The PDK used here is IHP SG13G2 with a modified .lib file: the timing, capacitance and power values were changed, while the .lef, .gds and wire RC files are unchanged. All results below are for the modified .lib, and differ from what the original PDK gives.

===== src/rtl/ring_meter_pkg.sv =====
// Shared types and sizing helpers for the ring oscillator frequency meter.
package ring_meter_pkg;

    typedef enum logic [1:0] {
        IDLE    = 2'd0,
        SETTLE  = 2'd1,
        MEASURE = 2'd2,
        DONE    = 2'd3
    } meter_state_t;

    localparam int DEF_GATE_CYCLES   = 1024;
    localparam int DEF_SETTLE_CYCLES = 16;
    localparam int DEF_CNT_W         = 16;

    // Timer must hold the larger of the two reload values (count - 1).
    function automatic int timer_width(input int gate_cycles, input int settle_cycles);
        int m;
        m = (gate_cycles > settle_cycles) ? gate_cycles : settle_cycles;
        return (m <= 1) ? 1 : $clog2(m);
    endfunction

endpackage


===== src/rtl/ring_osc_freq_meter_sync.sv =====
// Multi-stage synchronizer for an asynchronous level with a one-cycle rise pulse.
module sync_rise_detect #(
    parameter int SYNC_STAGES = 2
) (
    input  logic clk,
    input  logic rst_n,
    input  logic async_i,
    output logic rise_o
);

    logic [SYNC_STAGES-1:0] sync_reg;
    logic                   prev_reg;

    generate
        for (genvar gi = 0; gi < SYNC_STAGES; gi++) begin : g_stage
            if (gi == 0) begin : g_first
                always_ff @(posedge clk or negedge rst_n) begin
                    if (!rst_n) sync_reg[gi] <= 1'b0;
                    else        sync_reg[gi] <= async_i;
                end
            end else begin : g_next
                always_ff @(posedge clk or negedge rst_n) begin
                    if (!rst_n) sync_reg[gi] <= 1'b0;
                    else        sync_reg[gi] <= sync_reg[gi-1];
                end
            end
        end
    endgenerate

    always_ff @(posedge clk or negedge rst_n) begin
        if (!rst_n) prev_reg <= 1'b0;
        else        prev_reg <= sync_reg[SYNC_STAGES-1];
    end

    // Both terms come from flops in this domain, so the pulse is clean.
    assign rise_o = sync_reg[SYNC_STAGES-1] & ~prev_reg;

endmodule


===== src/rtl/ring_osc_freq_meter.sv =====
// Enables a ring oscillator, waits for it to settle, then counts its rising
// edges over a fixed gate window and reports the (saturating) count.
module ring_osc_freq_meter
    import ring_meter_pkg::*;
#(
    parameter int GATE_CYCLES   = DEF_GATE_CYCLES,
    parameter int SETTLE_CYCLES = DEF_SETTLE_CYCLES,
    parameter int CNT_W         = DEF_CNT_W,
    parameter int SYNC_STAGES   = 2
) (
    input  logic             clk,
    input  logic             rst_n,
    input  logic             start_i,
    output logic             osc_en_o,
    input  logic             osc_i,
    output logic             busy_o,
    output logic             done_o,
    output logic [CNT_W-1:0] count_o,
    output logic             ovf_o
);

    localparam int TW = timer_width(GATE_CYCLES, SETTLE_CYCLES);
    localparam logic [TW-1:0]    SETTLE_LOAD = TW'(SETTLE_CYCLES - 1);
    localparam logic [TW-1:0]    GATE_LOAD   = TW'(GATE_CYCLES - 1);
    localparam logic [CNT_W-1:0] CNT_MAX     = '1;

    meter_state_t     state_reg;
    logic [TW-1:0]    timer_reg;
    logic [CNT_W-1:0] edge_cnt_reg;
    logic [CNT_W-1:0] edge_cnt_next;
    logic             ovf_flag_reg;
    logic             ovf_flag_next;
    logic             rise;

    sync_rise_detect #(
        .SYNC_STAGES(SYNC_STAGES)
    ) u_sync (
        .clk    (clk),
        .rst_n  (rst_n),
        .async_i(osc_i),
        .rise_o (rise)
    );

    // Saturating count; an edge arriving at full scale only raises the flag.
    always_comb begin
        edge_cnt_next = edge_cnt_reg;
        ovf_flag_next = ovf_flag_reg;
        if (rise) begin
            if (edge_cnt_reg == CNT_MAX) ovf_flag_next = 1'b1;
            else                         edge_cnt_next = edge_cnt_reg + 1'b1;
        end
    end

    always_ff @(posedge clk or negedge rst_n) begin
        if (!rst_n) begin
            state_reg    <= IDLE;
            timer_reg    <= '0;
            edge_cnt_reg <= '0;
            ovf_flag_reg <= 1'b0;
            osc_en_o     <= 1'b0;
            busy_o       <= 1'b0;
            done_o       <= 1'b0;
            count_o      <= '0;
            ovf_o        <= 1'b0;
        end else begin
            case (state_reg)
                IDLE: begin
                    if (start_i) begin
                        state_reg <= SETTLE;
                        timer_reg <= SETTLE_LOAD;
                        osc_en_o  <= 1'b1;
                        busy_o    <= 1'b1;
                    end
                end
                SETTLE: begin
                    if (timer_reg == '0) begin
                        state_reg    <= MEASURE;
                        timer_reg    <= GATE_LOAD;
                        edge_cnt_reg <= '0;
                        ovf_flag_reg <= 1'b0;
                    end else begin
                        timer_reg <= timer_reg - TW'(1);
                    end
                end
                MEASURE: begin
                    edge_cnt_reg <= edge_cnt_next;
                    ovf_flag_reg <= ovf_flag_next;
                    if (timer_reg == '0) begin
                        // Use the next values so an edge in the final gate cycle counts.
                        state_reg <= DONE;
                        osc_en_o  <= 1'b0;
                        done_o    <= 1'b1;
                        count_o   <= edge_cnt_next;
                        ovf_o     <= ovf_flag_next;
                    end else begin
                        timer_reg <= timer_reg - TW'(1);
                    end
                end
                DONE: begin
                    state_reg <= IDLE;
                    done_o    <= 1'b0;
                    busy_o    <= 1'b0;
                end
                default: begin
                    state_reg <= IDLE;
                end
            endcase
        end
    end

endmodule


===== config.mk =====
export PLATFORM = ihp-sg13g2
export DESIGN_NAME = ring_osc_freq_meter
export DESIGN_NICKNAME = d
export VERILOG_FILES = /design/src/rtl/ring_meter_pkg.sv /design/src/rtl/ring_osc_freq_meter_sync.sv /design/src/rtl/ring_osc_freq_meter.sv
export SDC_FILE = /design/constraint.sdc
export NUM_CORES = 1
export LEC_CHECK = 0
export BUFFER_PORTS_ARGS = -buffer_cell sg13g2_buf_2
export CAP_MARGIN = 20
export CORE_UTILIZATION = 60
export CTS_BUF_LIST = sg13g2_buf_4
export DETAILED_ROUTE_END_ITERATION = 7
export LIB_FILES = /design/modified/sg13g2_stdcell_typ_1p20V_25C.lib
export PLACE_DENSITY = 0.9
export SYNTH_ARGS = -nofsm -noshare
export SYNTH_HDL_FRONTEND = slang
export SYNTH_SLANG_ARGS = --single-unit

===== constraint.sdc =====
create_clock -name clk -period 3.7 [get_ports clk]
set_clock_uncertainty 0.05 [all_clocks]
set_input_delay 1.11 -clock clk [delete_from_list [all_inputs] [get_ports clk]]
set_output_delay 1.11 -clock clk [all_outputs]
set_load 0.01 [all_outputs]

===== ihp-sg13g2_excerpts/config.mk =====
# Excerpt of ihp-sg13g2/config.mk
# A value set with ?= is a default, which the design's own settings replace.
export DONT_USE_CELLS += \
sg13g2_lgcp_1 \
sg13g2_sighold \
sg13g2_slgcp_1 \
sg13g2_dfrbp_2
export CORE_MARGIN ?= 17.5
export PLACE_DENSITY ?= 0.65
export MIN_ROUTING_LAYER    ?= Metal2
export MAX_ROUTING_LAYER    ?= Metal5

===== ihp-sg13g2_excerpts/tech.lef =====
# Excerpt of ihp-sg13g2/lef/sg13g2_tech.lef
LAYER Metal1
  TYPE ROUTING ;
  DIRECTION HORIZONTAL ;
  PITCH 0.42 ;
  WIDTH 0.16 ;
END Metal1
LAYER Metal2
  TYPE ROUTING ;
  DIRECTION VERTICAL ;
  PITCH 0.48 ;
  WIDTH 0.20 ;
END Metal2
LAYER Metal3
  TYPE ROUTING ;
  DIRECTION HORIZONTAL ;
  PITCH 0.42 ;
  WIDTH 0.20 ;
END Metal3
LAYER Metal4
  TYPE ROUTING ;
  DIRECTION VERTICAL ;
  PITCH 0.48 ;
  WIDTH 0.20 ;
END Metal4
LAYER Metal5
  TYPE ROUTING ;
  DIRECTION HORIZONTAL ;
  PITCH 0.42 ;
  WIDTH 0.20 ;
END Metal5
# Excerpt of ihp-sg13g2/lef/sg13g2_stdcell.lef
SITE CoreSite
  CLASS CORE ;
  SIZE 0.48 BY 3.78 ;
END CoreSite

===== ihp-sg13g2_excerpts/setRC.tcl =====
# Excerpt of ihp-sg13g2/setRC.tcl
# Resistance in kohm and capacitance in pF, per um of wire. Final timing uses extracted values instead.
set_layer_rc -layer Metal2 -resistance 2.53519E-03 -capacitance 1.69121E-04
set_layer_rc -layer Metal3 -resistance 1.54329E-03 -capacitance 1.82832E-04
set_layer_rc -layer Metal4 -resistance 6.31424E-04 -capacitance 1.66454E-04
set_layer_rc -layer Metal5 -resistance 6.84051E-04 -capacitance 8.57431E-05
set_wire_rc -signal -resistance 2.07259E-03 -capacitance 1.73072E-04
set_wire_rc -clock -resistance 2.48603E-03 -capacitance 1.44812E-04

===== ihp-sg13g2_excerpts/modified/cells.lib =====
/* Modified .lib (not the original IHP SG13G2 values) */
/* An excerpt, not the whole library; the values are the modified ones that the flow read. It holds,
   for a selection of cell families, the type with the most total area after synthesis of run 1. It
   also covers part of the worst setup path after synthesis of run 1. Delay tables are given for
   some arcs of that path, cut to the rows and columns near its slews and loads. Of an arc's
   conditions, only those that set its delay on the path are kept. Further tables are examples, with
   their first few index points only. Other cells, attributes and tables are omitted. */
/* /design/modified/sg13g2_stdcell_typ_1p20V_25C.lib (modified) */
library (sg13g2_stdcell_typ_1p20V_25C) {
  delay_model : table_lookup;
  capacitive_load_unit (1,pf);
  leakage_power_unit : "1pW";
  time_unit : "1ns";
  voltage_unit : "1V";
  nom_voltage : 1.2;
  power_lut_template (POWER_7x7ds1) {
    variable_1 : input_transition_time;
    variable_2 : total_output_net_capacitance;
  }
  lu_table_template (TIMING_DELAY_7x7ds1) {
    variable_1 : input_net_transition;
    variable_2 : total_output_net_capacitance;
  }
  power_lut_template (passive_POWER_7x1ds1) {
    variable_1 : input_transition_time;
  }
  cell (sg13g2_a21oi_1) {
    area : 9.072;
    cell_leakage_power : 91.5816;
    pin (Y) {
      direction : "output";
      function : "!((A1*A2)+B1)";
      timing () {
        related_pin : "B1";
        timing_sense : negative_unate;
        timing_type : combinational;
        when : "(A1 * !A2)";
        cell_fall (TIMING_DELAY_7x7ds1) {
          index_1 ("0.174, 0.3294, 0.6408");
          index_2 ("0.001, 0.0234, 0.039");
          values ( \
            "0.069553, 0.193774, 0.249109", \
            "0.0882045, 0.258445, 0.32932", \
            "0.112872, 0.353261, 0.449963" \
          );
        }
      }
      internal_power () {
        related_pin : "B1";
        rise_power (POWER_7x7ds1) {
          index_1 ("0.0186, 0.0966, 0.174");
          index_2 ("0.001, 0.0234, 0.039");
          values ( \
            "0.00176382, 0.00211574, 0.00208328", \
            "0.00171707, 0.00192001, 0.00195778", \
            "0.00183819, 0.0018598, 0.0019066" \
          );
        }
      }
    }
    pin (A1) {
      direction : "input";
      capacitance : 0.0029235;
    }
    pin (A2) {
      direction : "input";
      capacitance : 0.00295801;
    }
    pin (B1) {
      direction : "input";
      capacitance : 0.00279194;
    }
  }
  cell (sg13g2_and3_1) {
    area : 12.7008;
    cell_leakage_power : 156.928;
    pin (X) {
      direction : "output";
      function : "(A*B*C)";
      timing () {
        related_pin : "A";
        timing_sense : positive_unate;
        timing_type : combinational;
        cell_rise (TIMING_DELAY_7x7ds1) {
          index_1 ("0.0186, 0.0966");
          index_2 ("0.001, 0.0234, 0.039");
          values ( \
            "0.106082, 0.195299, 0.247176", \
            "0.143606, 0.233425, 0.285641" \
          );
        }
      }
    }
    pin (A) {
      direction : "input";
      capacitance : 0.00278929;
    }
    pin (B) {
      direction : "input";
      capacitance : 0.00276585;
    }
    pin (C) {
      direction : "input";
      capacitance : 0.00277473;
    }
  }
  cell (sg13g2_buf_1) {
    area : 7.2576;
    cell_leakage_power : 109.214;
    pin (X) {
      direction : "output";
      function : "A";
      timing () {
        related_pin : "A";
        timing_sense : positive_unate;
        timing_type : combinational;
        cell_fall (TIMING_DELAY_7x7ds1) {
          index_1 ("0.0186, 0.0966");
          index_2 ("0.0234, 0.039");
          values ( \
            "0.105733, 0.139919", \
            "0.139293, 0.173543" \
          );
        }
      }
    }
    pin (A) {
      direction : "input";
      capacitance : 0.00203705;
    }
  }
  cell (sg13g2_dfrbpq_1) {
    area : 48.9888;
    cell_leakage_power : 413.518;
    pin (Q) {
      direction : "output";
      function : "IQ";
      timing () {
        related_pin : "CLK";
        timing_sense : non_unate;
        timing_type : rising_edge;
        cell_rise (TIMING_DELAY_7x7ds1) {
          index_1 ("0.0186, 0.0966");
          index_2 ("0.001, 0.0234");
          values ( \
            "0.151623, 0.214909", \
            "0.188067, 0.251911" \
          );
        }
      }
    }
    pin (CLK) {
      direction : "input";
      capacitance : 0.00384986;
      internal_power () {
        rise_power (passive_POWER_7x1ds1) {
          index_1 ("0.0186, 0.0966, 0.174");
          values ( \
            "0.00740136, 0.00714254, 0.00716022" \
          );
        }
      }
    }
    pin (D) {
      direction : "input";
      capacitance : 0.00197327;
    }
    pin (RESET_B) {
      direction : "input";
      capacitance : 0.00707046;
    }
    ff (IQ,IQN) {
      clear : "RESET_B'";
      clocked_on : "CLK";
      next_state : "D";
    }
  }
  cell (sg13g2_inv_1) {
    area : 5.4432;
    cell_leakage_power : 66.7834;
    pin (Y) {
      direction : "output";
      function : "!(A)";
      timing () {
        related_pin : "A";
        timing_sense : negative_unate;
        timing_type : combinational;
        cell_rise (TIMING_DELAY_7x7ds1) {
          index_1 ("0.0186, 0.0966, 0.174");
          index_2 ("0.001, 0.0234, 0.039");
          values ( \
            "0.0164518, 0.0679175, 0.10251", \
            "0.0318667, 0.101903, 0.137874", \
            "0.0395674, 0.128824, 0.16899" \
          );
        }
      }
    }
    pin (A) {
      direction : "input";
      capacitance : 0.00369901;
    }
  }
  cell (sg13g2_mux2_1) {
    area : 18.144;
    cell_leakage_power : 406.459;
    pin (X) {
      direction : "output";
      function : "(!S*A0)+(S*A1)";
      timing () {
        related_pin : "A0";
        timing_sense : positive_unate;
        timing_type : combinational;
        cell_rise (TIMING_DELAY_7x7ds1) {
          index_1 ("0.0186, 0.0966, 0.174");
          index_2 ("0.001, 0.0234, 0.039");
          values ( \
            "0.0847611, 0.160528, 0.208152", \
            "0.122863, 0.198986, 0.246714", \
            "0.14879, 0.225872, 0.273753" \
          );
        }
      }
    }
    pin (A0) {
      direction : "input";
      capacitance : 0.00347569;
    }
    pin (A1) {
      direction : "input";
      capacitance : 0.00360576;
    }
    pin (S) {
      direction : "input";
      capacitance : 0.00631289;
    }
  }
  cell (sg13g2_nand2_1) {
    area : 7.2576;
    cell_leakage_power : 97.4947;
    pin (Y) {
      direction : "output";
      function : "!(A*B)";
      timing () {
        related_pin : "A";
        timing_sense : negative_unate;
        timing_type : combinational;
        cell_rise (TIMING_DELAY_7x7ds1) {
          index_1 ("0.0186, 0.0966");
          index_2 ("0.001, 0.0234");
          values ( \
            "0.0268072, 0.102495", \
            "0.0515726, 0.152825" \
          );
        }
      }
    }
    pin (A) {
      direction : "input";
      capacitance : 0.00352083;
    }
    pin (B) {
      direction : "input";
      capacitance : 0.00363331;
    }
  }
  cell (sg13g2_nor3_1) {
    area : 9.072;
    cell_leakage_power : 145.479;
    pin (Y) {
      direction : "output";
      function : "!(A+B+C)";
      timing () {
        related_pin : "C";
        timing_sense : negative_unate;
        timing_type : combinational;
        cell_rise (TIMING_DELAY_7x7ds1) {
          index_1 ("0.0186, 0.0966, 0.174");
          index_2 ("0.001, 0.0234");
          values ( \
            "0.05497, 0.255903", \
            "0.079928, 0.28532", \
            "0.0963977, 0.315647" \
          );
        }
      }
    }
    pin (A) {
      direction : "input";
      capacitance : 0.00364329;
    }
    pin (B) {
      direction : "input";
      capacitance : 0.00365693;
    }
    pin (C) {
      direction : "input";
      capacitance : 0.0035075;
    }
  }
  cell (sg13g2_o21ai_1) {
    area : 9.072;
    cell_leakage_power : 143.103;
    pin (Y) {
      direction : "output";
      function : "!((A1+A2)*B1)";
      timing () {
        related_pin : "A1";
        timing_sense : negative_unate;
        timing_type : combinational;
        cell_rise (TIMING_DELAY_7x7ds1) {
          index_1 ("0.0186, 0.0966, 0.174");
          index_2 ("0.001, 0.0234, 0.039");
          values ( \
            "0.0574837, 0.192319, 0.284646", \
            "0.0819995, 0.220188, 0.312758", \
            "0.0979402, 0.244038, 0.336947" \
          );
        }
      }
      internal_power () {
        related_pin : "B1";
        rise_power (POWER_7x7ds1) {
          index_1 ("0.0186, 0.0966");
          index_2 ("0.001, 0.0234, 0.039");
          values ( \
            "0.00179519, 0.00233957, 0.00233149", \
            "0.00163261, 0.00208938, 0.00213069" \
          );
        }
      }
    }
    pin (A1) {
      direction : "input";
      capacitance : 0.00394471;
    }
    pin (A2) {
      direction : "input";
      capacitance : 0.0039085;
    }
    pin (B1) {
      direction : "input";
      capacitance : 0.00375527;
    }
  }
  cell (sg13g2_or3_1) {
    area : 12.7008;
    cell_leakage_power : 152.404;
    pin (X) {
      direction : "output";
      function : "(A+B+C)";
      timing () {
        related_pin : "A";
        timing_sense : positive_unate;
        timing_type : combinational;
        cell_rise (TIMING_DELAY_7x7ds1) {
          index_1 ("0.0186, 0.0966, 0.174");
          index_2 ("0.001, 0.0234");
          values ( \
            "0.0451895, 0.0925379", \
            "0.0738094, 0.121434", \
            "0.0932673, 0.141656" \
          );
        }
      }
    }
    pin (A) {
      direction : "input";
      capacitance : 0.00345033;
    }
    pin (B) {
      direction : "input";
      capacitance : 0.00336175;
    }
    pin (C) {
      direction : "input";
      capacitance : 0.0031961;
    }
  }
  cell (sg13g2_xnor2_1) {
    area : 14.5152;
    cell_leakage_power : 192.819;
    pin (Y) {
      direction : "output";
      function : "!(A^B)";
      timing () {
        related_pin : "A";
        timing_sense : non_unate;
        timing_type : combinational;
        cell_rise (TIMING_DELAY_7x7ds1) {
          index_1 ("0.0186, 0.0966, 0.174");
          index_2 ("0.001, 0.0234");
          values ( \
            "0.0495005, 0.169638", \
            "0.0745634, 0.198911", \
            "0.090133, 0.224194" \
          );
        }
      }
    }
    pin (A) {
      direction : "input";
      capacitance : 0.00584666;
    }
    pin (B) {
      direction : "input";
      capacitance : 0.00529184;
    }
  }
}

(results with the modified .lib)
# After elaboration in Yosys (flattened, before gate mapping)
# Index checks and enable logic that the tools add are counted.
# word_totals
ff_bits	52
in_bits	4
out_inout_bits	20
# classes
addsub	2
eq_ne	8
n_mux	21
bitwise_logic	2
reduce_logical	14
# op_table
op	count
$mux W16	3
$pmux W16 S2	1
$mux W10	3
$pmux W10 S3	1
$add A16 B1 Y16 const B	1
$eq A16 B16 Y1 const B	1
$logic_not A10 Y1	1
$sub A10 B1 Y10 const B	1
$reduce_and A3 Y1	3
$ne A2 B2 Y1 const B	4
$pmux W1 S2	4
$pmux W2 S4	1
$reduce_and A2 Y1	4
$reduce_bool A2 Y1	4
$mux W2	3
$mux W1	5
$eq A2 B2 Y1 const B	2
$reduce_bool A3 Y1	1
$eq A2 B1 Y1 const B	1
$logic_not A2 Y1	1
$and A1 B1 Y1	1
$not A1 Y1	1

# Depth between registers and ports, before layout
# Gate-level depths: netlist of run 1.
# depth
depth_word	4
mapped_depth	8
depth_no_buf	5

# Hierarchy
# Synthesis of run 1 repeated with hierarchy kept, for this count alone.
# hier_totals
cells_unflattened	340
hier_area_um2	5204.9
# modules_own_cells
mod	instances	cells_per_inst	area_each_um2	seq_area_each_um2
ring_osc_freq_meter	1	336	5045.2	2400.5
sync_rise_detect	1	4	159.7	147.0

# Worst setup path after synthesis of run 1
# No wires, ideal clock.
# synth_timing
path_kind	in2reg
start	input port start_i
end	register timer_reg[9]
arrival_ns	1.732
required_ns	3.534
path_slack_ns	1.802
cell_stages	5
path_cell_list	buf_1 -> nor3_1 -> a21oi_1 -> nand2_1 -> a21o_1
# synth_between
elab_chain_len	2
# synth_rtl
element	line	source
from (decl)	ring_osc_freq_meter.sv:13	input logic start_i,
$ne A2 B2 Y1 (no line)	n/a	
$reduce_and A3 Y1 (no line)	n/a	
to (signal assigned)	ring_osc_freq_meter.sv:82	timer_reg <= timer_reg - TW'(1);
to (signal assigned)	ring_osc_freq_meter.sv:96	timer_reg <= timer_reg - TW'(1);
to (decl)	ring_osc_freq_meter.sv:28	logic [TW-1:0] timer_reg;
# No other way between the ends.
# A chain may end at the register's enable or synchronous reset.

# Worst setup path after layout of run 1
# layout_timing
start	register timer_reg[0]
end	register count_o[12]
# layout_between
elab_chain_len	2
# layout_rtl
element	line	source
$logic_not A10 Y1	ring_osc_freq_meter.sv:88	if (timer_reg == '0) begin
$reduce_and A2 Y1 (no line)	n/a	
to (signal assigned)	ring_osc_freq_meter.sv:93	count_o <= edge_cnt_next;
to (decl)	ring_osc_freq_meter.sv:18	output logic [CNT_W-1:0] count_o,
# No other way between the ends.

# The excerpt's cells in the synthesized netlist of run 1
# synth_cells_by_type
cell_type	count	area_um2
dfrbpq_1	52	2547.4
o21ai_1	38	344.7
a21oi_1	30	272.2
nand2_1	36	261.3
nor3_1	18	163.3
inv_1	27	147.0
buf_1	19	137.9
mux2_1	6	108.9
xnor2_1	6	87.1
and3_1	4	50.8
or3_1	3	38.1
types not in the excerpt (21)	102	1109.9
all cells	341	5268.5

# Worst setup path after synthesis of run 1, arc by arc
# No wires, ideal clock.
# synth_path_start
path_kind	in2reg
port_arrival_ns	1.1100
# synth_path_arcs
cell_type	arc	edges	input_slew_ns	load_cap_pF	cell_delay_ns	t_out_ns
buf_1	A to X	fall to fall	0.0000	0.0328	0.1184	1.2284
nor3_1	C to Y	fall to rise	0.1056	0.0170	0.2295	1.4579
a21oi_1	B1 to Y	rise to fall	0.2508	0.0035	0.0950	1.5529
nand2_1	A to Y	fall to rise	0.0889	0.0028	0.0569	1.6098
a21o_1	A2 to X	rise to rise	0.0430	0.0020	0.1226	1.7324
# synth_path_end
arrival_ns	1.7324
required_ns	3.5341
path_slack_ns	1.8017

(results with the modified .lib)
==> flow_summary_export.csv, run 1 <==
group,metric,value,unit
outcome,status,"finished clean",
setup_path,crit_end,"count_o[12]",
timing,fmax,469,MHz
floorplan,core_area,8450,um^2
setup_path,critPathKind,"flip-flop to flip-flop",
synthesis,syn_area,5270,um^2
setup_path,worstSetupPathDepth,4,
global_routing,grt.total_usage,7.80,%
setup_path,r2r_cells,4,
clocking,cts-resized-gates,0,
synthesis,ys_warn_count,1,
worst_hold_path,min-delay-start,"u_sync.sync_reg[0]",
setup_path,critPathMaxStageDelay,0.55,ns
finish,final_layout_size_suffix_gt1_share,10.5,%
timing,tightest_slew,0.614,ns
worst_hold_path,hp-class,"flip-flop to flip-flop",
synthesis,synth_fp_nets,345,
timing,slew_headroom,75.5,%
finish,most-common-layout-cells,"52 x dfrbpq_1, 38 x o21ai_1, 36 x nand2_1, 31 x inv_1, 30 x a21oi_1",
global_routing,grt_pass1_wl,14800,um
floorplan,taps,0,
setup_path,critPathLaunchType,"flip-flop",
power_and_ir_drop,power_density,184,nW/um^2
synthesis,synth.avg_cell_area,15.5,um^2
floorplan,num_io_pins,24,
synthesis,synth_cell_types,32,
clocking,cts_tree,"built",
clocking,cts_root_buf,"buf_4",
timing,drv_fanout,0,
synthesis,yosysSeqAreaShare,48.4,%
setup_path,critPathTopFamily,"simple AND/OR/NAND/NOR gates",
detailed_routing,vias_per_cell,6.84,
timing,hold_viol,0,
timing,period_needed,2.13,ns
place,gp_congestion,0.465,
setup_path,crit_required,3.76,ns
floorplan,dieArea,16600,um^2
floorplan,fp-row-count,24,
detailed_routing,wl_metal2,4640,um
floorplan,die_y,129,um
finish,layout_commonest_cell,"dfrbpq_1",
clocking,cts_setup_buffers,0,
setup_path,path_max_fanout,8,
setup_path,end_kind,"flip-flop",
power_and_ir_drop,irDropWorstVdd,4.48,mV
detailed_routing,dr_wl_metal3,3850,um
setup_path,crit_chain,"nor4_1, nand3_1, nor2_1, mux2_1",
clocking,clock-sinks,52,
power_and_ir_drop,power,1.03,mW
detailed_routing,routed-wl-metal4,398,um
clocking,ctsHoldBuffers,0,
detailed_routing,routed_wl,8910,um
detailed_routing,drtIter0Drc,198,
timing,tns,0,ns
clocking,clk_path_buf_depth,2,
timing,slew_viol_final,0,
finish,diodes,0,
setup_path,reg2reg_from,"timer_reg[0]",
global_routing,grt_max_degree,9,
setup_path,critical_path_buf_inv_count,0,
synthesis,syn_inst,341,
run,maxCapViolCount,0,
finish,area_growth,6.65,%
timing,setup_viol,0,
synthesis,ys_ff_latch,52,
detailed_routing,first_pass_iters,4,
timing,period_share,57.6,%
detailed_routing,antenna_left,0,
setup_path,r2r_end,"count_o[12]",
place,io_buffers,23,
finish,fillCellCount,427,
power_and_ir_drop,p_leak,168,nW
detailed_routing,via_count,2601,
clocking,clkLatencyLatePin,0.23,ns
global_routing,antenna_found_initial,0,
clocking,clk_pin_slew_worst_paths,0.06,ns
clocking,numCtsBuffers,9,
setup_path,arrival,2.19,ns
clocking,htree_levels,3,
place,dp_hpwl,6820,um
setup_path,critPathLaunch,"timer_reg[0]",
setup_path,cp_slowest_cell,"nand3_1",
global_routing,grt_pass1_vias,2524,
detailed_routing,drc,0,
floorplan,start_util,62.4,%
finish,nNetsFinal,382,
timing,rsz0062_at_grt,"false",
setup_path,reg2reg_slack,1.57,ns
floorplan,die_x,129,um
detailed_routing,wl_per_cell,23.4,um
global_routing,overflow,0,
[how the worst min path moves through the flow]
stage          cells after the start                  to
5_1_grt                            0  u_sync.sync_reg[1]
6_report                           0  u_sync.sync_reg[1]
2_1_floorplan                      0  u_sync.sync_reg[1]
3_3_place_gp                       0  u_sync.sync_reg[1]
3_5_place_dp                       0  u_sync.sync_reg[1]
4_1_cts                            0  u_sync.sync_reg[1]
[power by group]
group,switching (mW),total [mW],internal (mW)
clock,0.140,0.222,0.0819
combinational,0.134,0.204,0.0697
sequential,0.0445,0.606,0.562
total,0.318,1.03,0.713
[layer usage]
| layer | GRT usage (%) | vias to the layer above | share of wire (%) |
|---|---|---|---|
| Metal2 | 20.1 | 1193 | 52 |
| Metal3 | 12.0 | 85 | 43 |
| Metal5 | 0 | - | 0.27 |
| Metal1 | - | 1319 | - |
| Metal4 | 0.0577 | 4 | 4.5 |
[logic make-up after synthesis]
group                  Yosys count  synth area share, %
buffers and inverters           52                 6.85
AND/OR/NAND/NOR                131                 23.3
flip-flops                      52                 48.4
multiplexers                     6                 2.07
AO/OA/AOI/OAI                   93                 17.5
XOR/XNOR                         7                 1.93
[per-stage QoR]
step / hold WS [ns] / area (um^2) / util, % / worst slack (ns) / instances
floorplan: 0.130 / 5270 / - / 1.80 / 341
global placement: 0.132 / 5470 / 64.7 / 1.57 / 367
detailed placement: 0.132 / 5470 / 64.7 / 1.54 / 367
CTS: 0.146 / 5620 / 66.5 / 1.56 / 380
global route: 0.156 / 5620 / 66.5 / 1.38 / 380
finish: 0.142 / 5620 / 66.5 / 1.57 / 380
[area by class of cell]
cell class / count / area [um^2] / area share (%)
sequential: 52 / 2550 / 45.3
multi-input combinational: 237 / 2360 / 42.0
clock buffer: 9 / 131 / 2.32
inverter: 27 / 147 / 2.62
timing repair buffer: 51 / 412 / 7.33
clock inverter: 4 / 21.8 / 0.387
[Yosys cell counts]
cell type | count | area (um^2)
a21o_1 | 5 | 63.5
a21oi_1 | 30 | 272
a21oi_2 | 1 | 14.5
a221oi_1 | 5 | 72.6
a22oi_1 | 14 | 152
and3_1 | 4 | 50.8
and4_1 | 3 | 43.5
buf_1 | 19 | 138
buf_2 | 2 | 18.1
buf_4 | 4 | 58.1
dfrbpq_1 | 52 | 2550
inv_1 | 27 | 147
mux2_1 | 6 | 109
nand2_1 | 36 | 261
nand2b_1 | 5 | 45.4
nand3_1 | 6 | 54.4
nand3b_1 | 3 | 38.1
nand4_1 | 11 | 120
nor2_1 | 22 | 160
nor2_2 | 1 | 10.9
nor2b_1 | 4 | 36.3
nor3_1 | 18 | 163
nor3_2 | 1 | 16.3
nor4_1 | 8 | 87.1
nor4_2 | 3 | 65.3
o21ai_1 | 38 | 345
or2_2 | 1 | 10.9
or3_1 | 3 | 38.1
or3_2 | 1 | 14.5
or4_1 | 1 | 14.5
xnor2_1 | 6 | 87.1
xor2_1 | 1 | 14.5
(Power assumes the default switching activity.)
==> inputs of run 2 (changes only) <==
==> constraint.sdc (replaced) <==
create_clock -name clk -period 2.2 [get_ports clk]
set_clock_uncertainty 0.05 [all_clocks]
set_input_delay 0.66 -clock clk [delete_from_list [all_inputs] [get_ports clk]]
set_output_delay 0.66 -clock clk [all_outputs]
set_load 0.01 [all_outputs]
(results with the modified .lib)
==> flow_summary_export.csv, run 2 (synthesized netlist as in run 1, its figures left out) <==
group,metric,value,unit
detailed_routing,drtIter0Drc,159,
detailed_routing,first_pass_iters,5,
floorplan,fp-row-count,24,
clocking,cts_tree,"built",
global_routing,grt.total_usage,8.06,%
outcome,status,"finished clean",
finish,nNetsFinal,388,
setup_path,crit_chain,"nor4_1, and3_1, nand2_1, buf_1, a22oi_1",
timing,tns,0,ns
power_and_ir_drop,irDropWorstVdd,3.96,mV
timing,drv_fanout,0,
floorplan,dieArea,16600,um^2
setup_path,r2r_cells,5,
setup_path,critPathKind,"flip-flop to flip-flop",
clocking,ctsHoldBuffers,0,
clocking,cts-resized-gates,0,
clocking,cts_root_buf,"buf_4",
clocking,clk_pin_slew_worst_paths,0.06,ns
detailed_routing,routed-wl-metal4,513,um
detailed_routing,routed_wl,9460,um
finish,area_growth,7.54,%
setup_path,crit_end,"count_o[6]",
timing,fmax,531,MHz
setup_path,cp_slowest_cell,"and3_1",
timing,slew_headroom,80.7,%
timing,hold-worst-slack,0.139,ns
global_routing,overflow,0,
setup_path,critPathLaunchType,"flip-flop",
clocking,numCtsBuffers,9,
setup_path,end_kind,"flip-flop",
global_routing,grt_pass1_vias,2539,
place,io_buffers,23,
place,gp_congestion,0.469,
finish,final_layout_size_suffix_gt1_share,10.9,%
detailed_routing,dr_wl_metal3,3980,um
finish,multiInputGateArea,2360,um^2
finish,final_util,67.1,%
finish,regArea,2550,um^2
floorplan,taps,0,
finish,most-common-layout-cells,"52 x dfrbpq_1, 38 x o21ai_1, 36 x nand2_1, 32 x buf_1, 31 x inv_1",
global_routing,antenna_found_initial,0,
setup_path,path_max_fanout,8,
timing,period_share,85.6,%
timing,hold_viol,0,
setup_path,critPathMaxStageDelay,0.41,ns
worst_hold_path,hp-class,"flip-flop to flip-flop",
clocking,clk_path_buf_depth,2,
timing,period_needed,1.88,ns
clocking,clkLatencyLatePin,0.23,ns
setup_path,reg2reg_slack,0.32,ns
clocking,clock-sinks,52,
floorplan,die_y,129,um
power_and_ir_drop,p_leak,168,nW
setup_path,worstSetupPathDepth,5,
global_routing,grt_pass1_wl,15200,um
detailed_routing,via_count,2659,
power_and_ir_drop,power,1.75,mW
timing,rsz0062_at_grt,"false",
detailed_routing,antenna_left,0,
clocking,htree_levels,3,
setup_path,critical_path_buf_inv_count,1,
setup_path,crit_required,2.24,ns
setup_path,critPathTopFamily,"simple AND/OR/NAND/NOR gates",
floorplan,num_io_pins,24,
floorplan,die_x,129,um
detailed_routing,drc,0,
floorplan,start_util,62.4,%
setup_path,reg2reg_from,"timer_reg[5]",
setup_path,arrival,1.93,ns
finish,fillCellCount,416,
finish,diodes,0,
place,dp_hpwl,7190,um
run,maxCapViolCount,0,
detailed_routing,wl_per_cell,24.5,um
detailed_routing,wl_metal2,4970,um
detailed_routing,vias_per_cell,6.89,
clocking,cts_setup_buffers,0,
timing,setup_viol,0,
global_routing,grt_max_degree,9,
power_and_ir_drop,power_density,309,nW/um^2
floorplan,core_area,8450,um^2
setup_path,critPathLaunch,"timer_reg[5]",
timing,tightest_slew,0.483,ns
finish,layout_commonest_cell,"dfrbpq_1",
timing,slew_viol_final,0,
setup_path,r2r_end,"count_o[6]",
-- run 2: changes by cell type in the layout (fill, tap and decap cells not counted), sizes merged --
cell	before	now
buf	60	66
-- run 2: worst min-delay path by stage --
stage	endpoint	from	slack, ns	cells past startpoint
5_1_grt	u_sync.sync_reg[1]	u_sync.sync_reg[0]	0.15	0
3_3_place_gp	u_sync.sync_reg[1]	u_sync.sync_reg[0]	0.13	0
4_1_cts	u_sync.sync_reg[1]	u_sync.sync_reg[0]	0.14	0
6_report	u_sync.sync_reg[1]	u_sync.sync_reg[0]	0.14	0
2_1_floorplan	u_sync.sync_reg[1]	u_sync.sync_reg[0]	0.13	0
3_5_place_dp	u_sync.sync_reg[1]	u_sync.sync_reg[0]	0.13	0
-- run 2: worst register-to-register path: stages (launching register included) --
cell      delay (ns)
dfrbpq_1        0.23
nor4_1          0.37
and3_1          0.41
nand2_1         0.34
buf_1           0.21
a22oi_1         0.14
-- run 2: final cells by class --
| cell class | instances | area share [%] |
|---|---|---|
| clock buffers | 9 | 2.31 |
| clock inverters | 4 | 0.384 |
| inverters | 27 | 2.59 |
| multi-input cells | 237 | 41.7 |
| flip-flops and latches | 52 | 45.0 |
| repair buffers | 57 | 8.10 |
-- run 2: routing by layer --
metal | track usage [%] | share of wire [%] | up-vias
Metal1 | - | - | 1338
Metal2 | 21.7 | 53 | 1222
Metal5 | 0 | 0 | -
Metal4 | 0.260 | 5.4 | 0
Metal3 | 11.6 | 42 | 99
-- run 2: stage by stage --
step                      setup slack (ns)  instances  area (um^2)
after global placement               0.375        373         5510
after detailed placement             0.337        373         5510
after floorplan                      0.630        341         5270
after CTS                            0.304        386         5670
final                                0.317        386         5670
after global routing                0.0671        386         5670
-- run 2: report_power, final --
| part | internal (mW) | switching (mW) |
|---|---|---|
| logic | 0.119 | 0.225 |
| registers | 0.945 | 0.0798 |
| clock network | 0.138 | 0.244 |
| total | 1.20 | 0.549 |
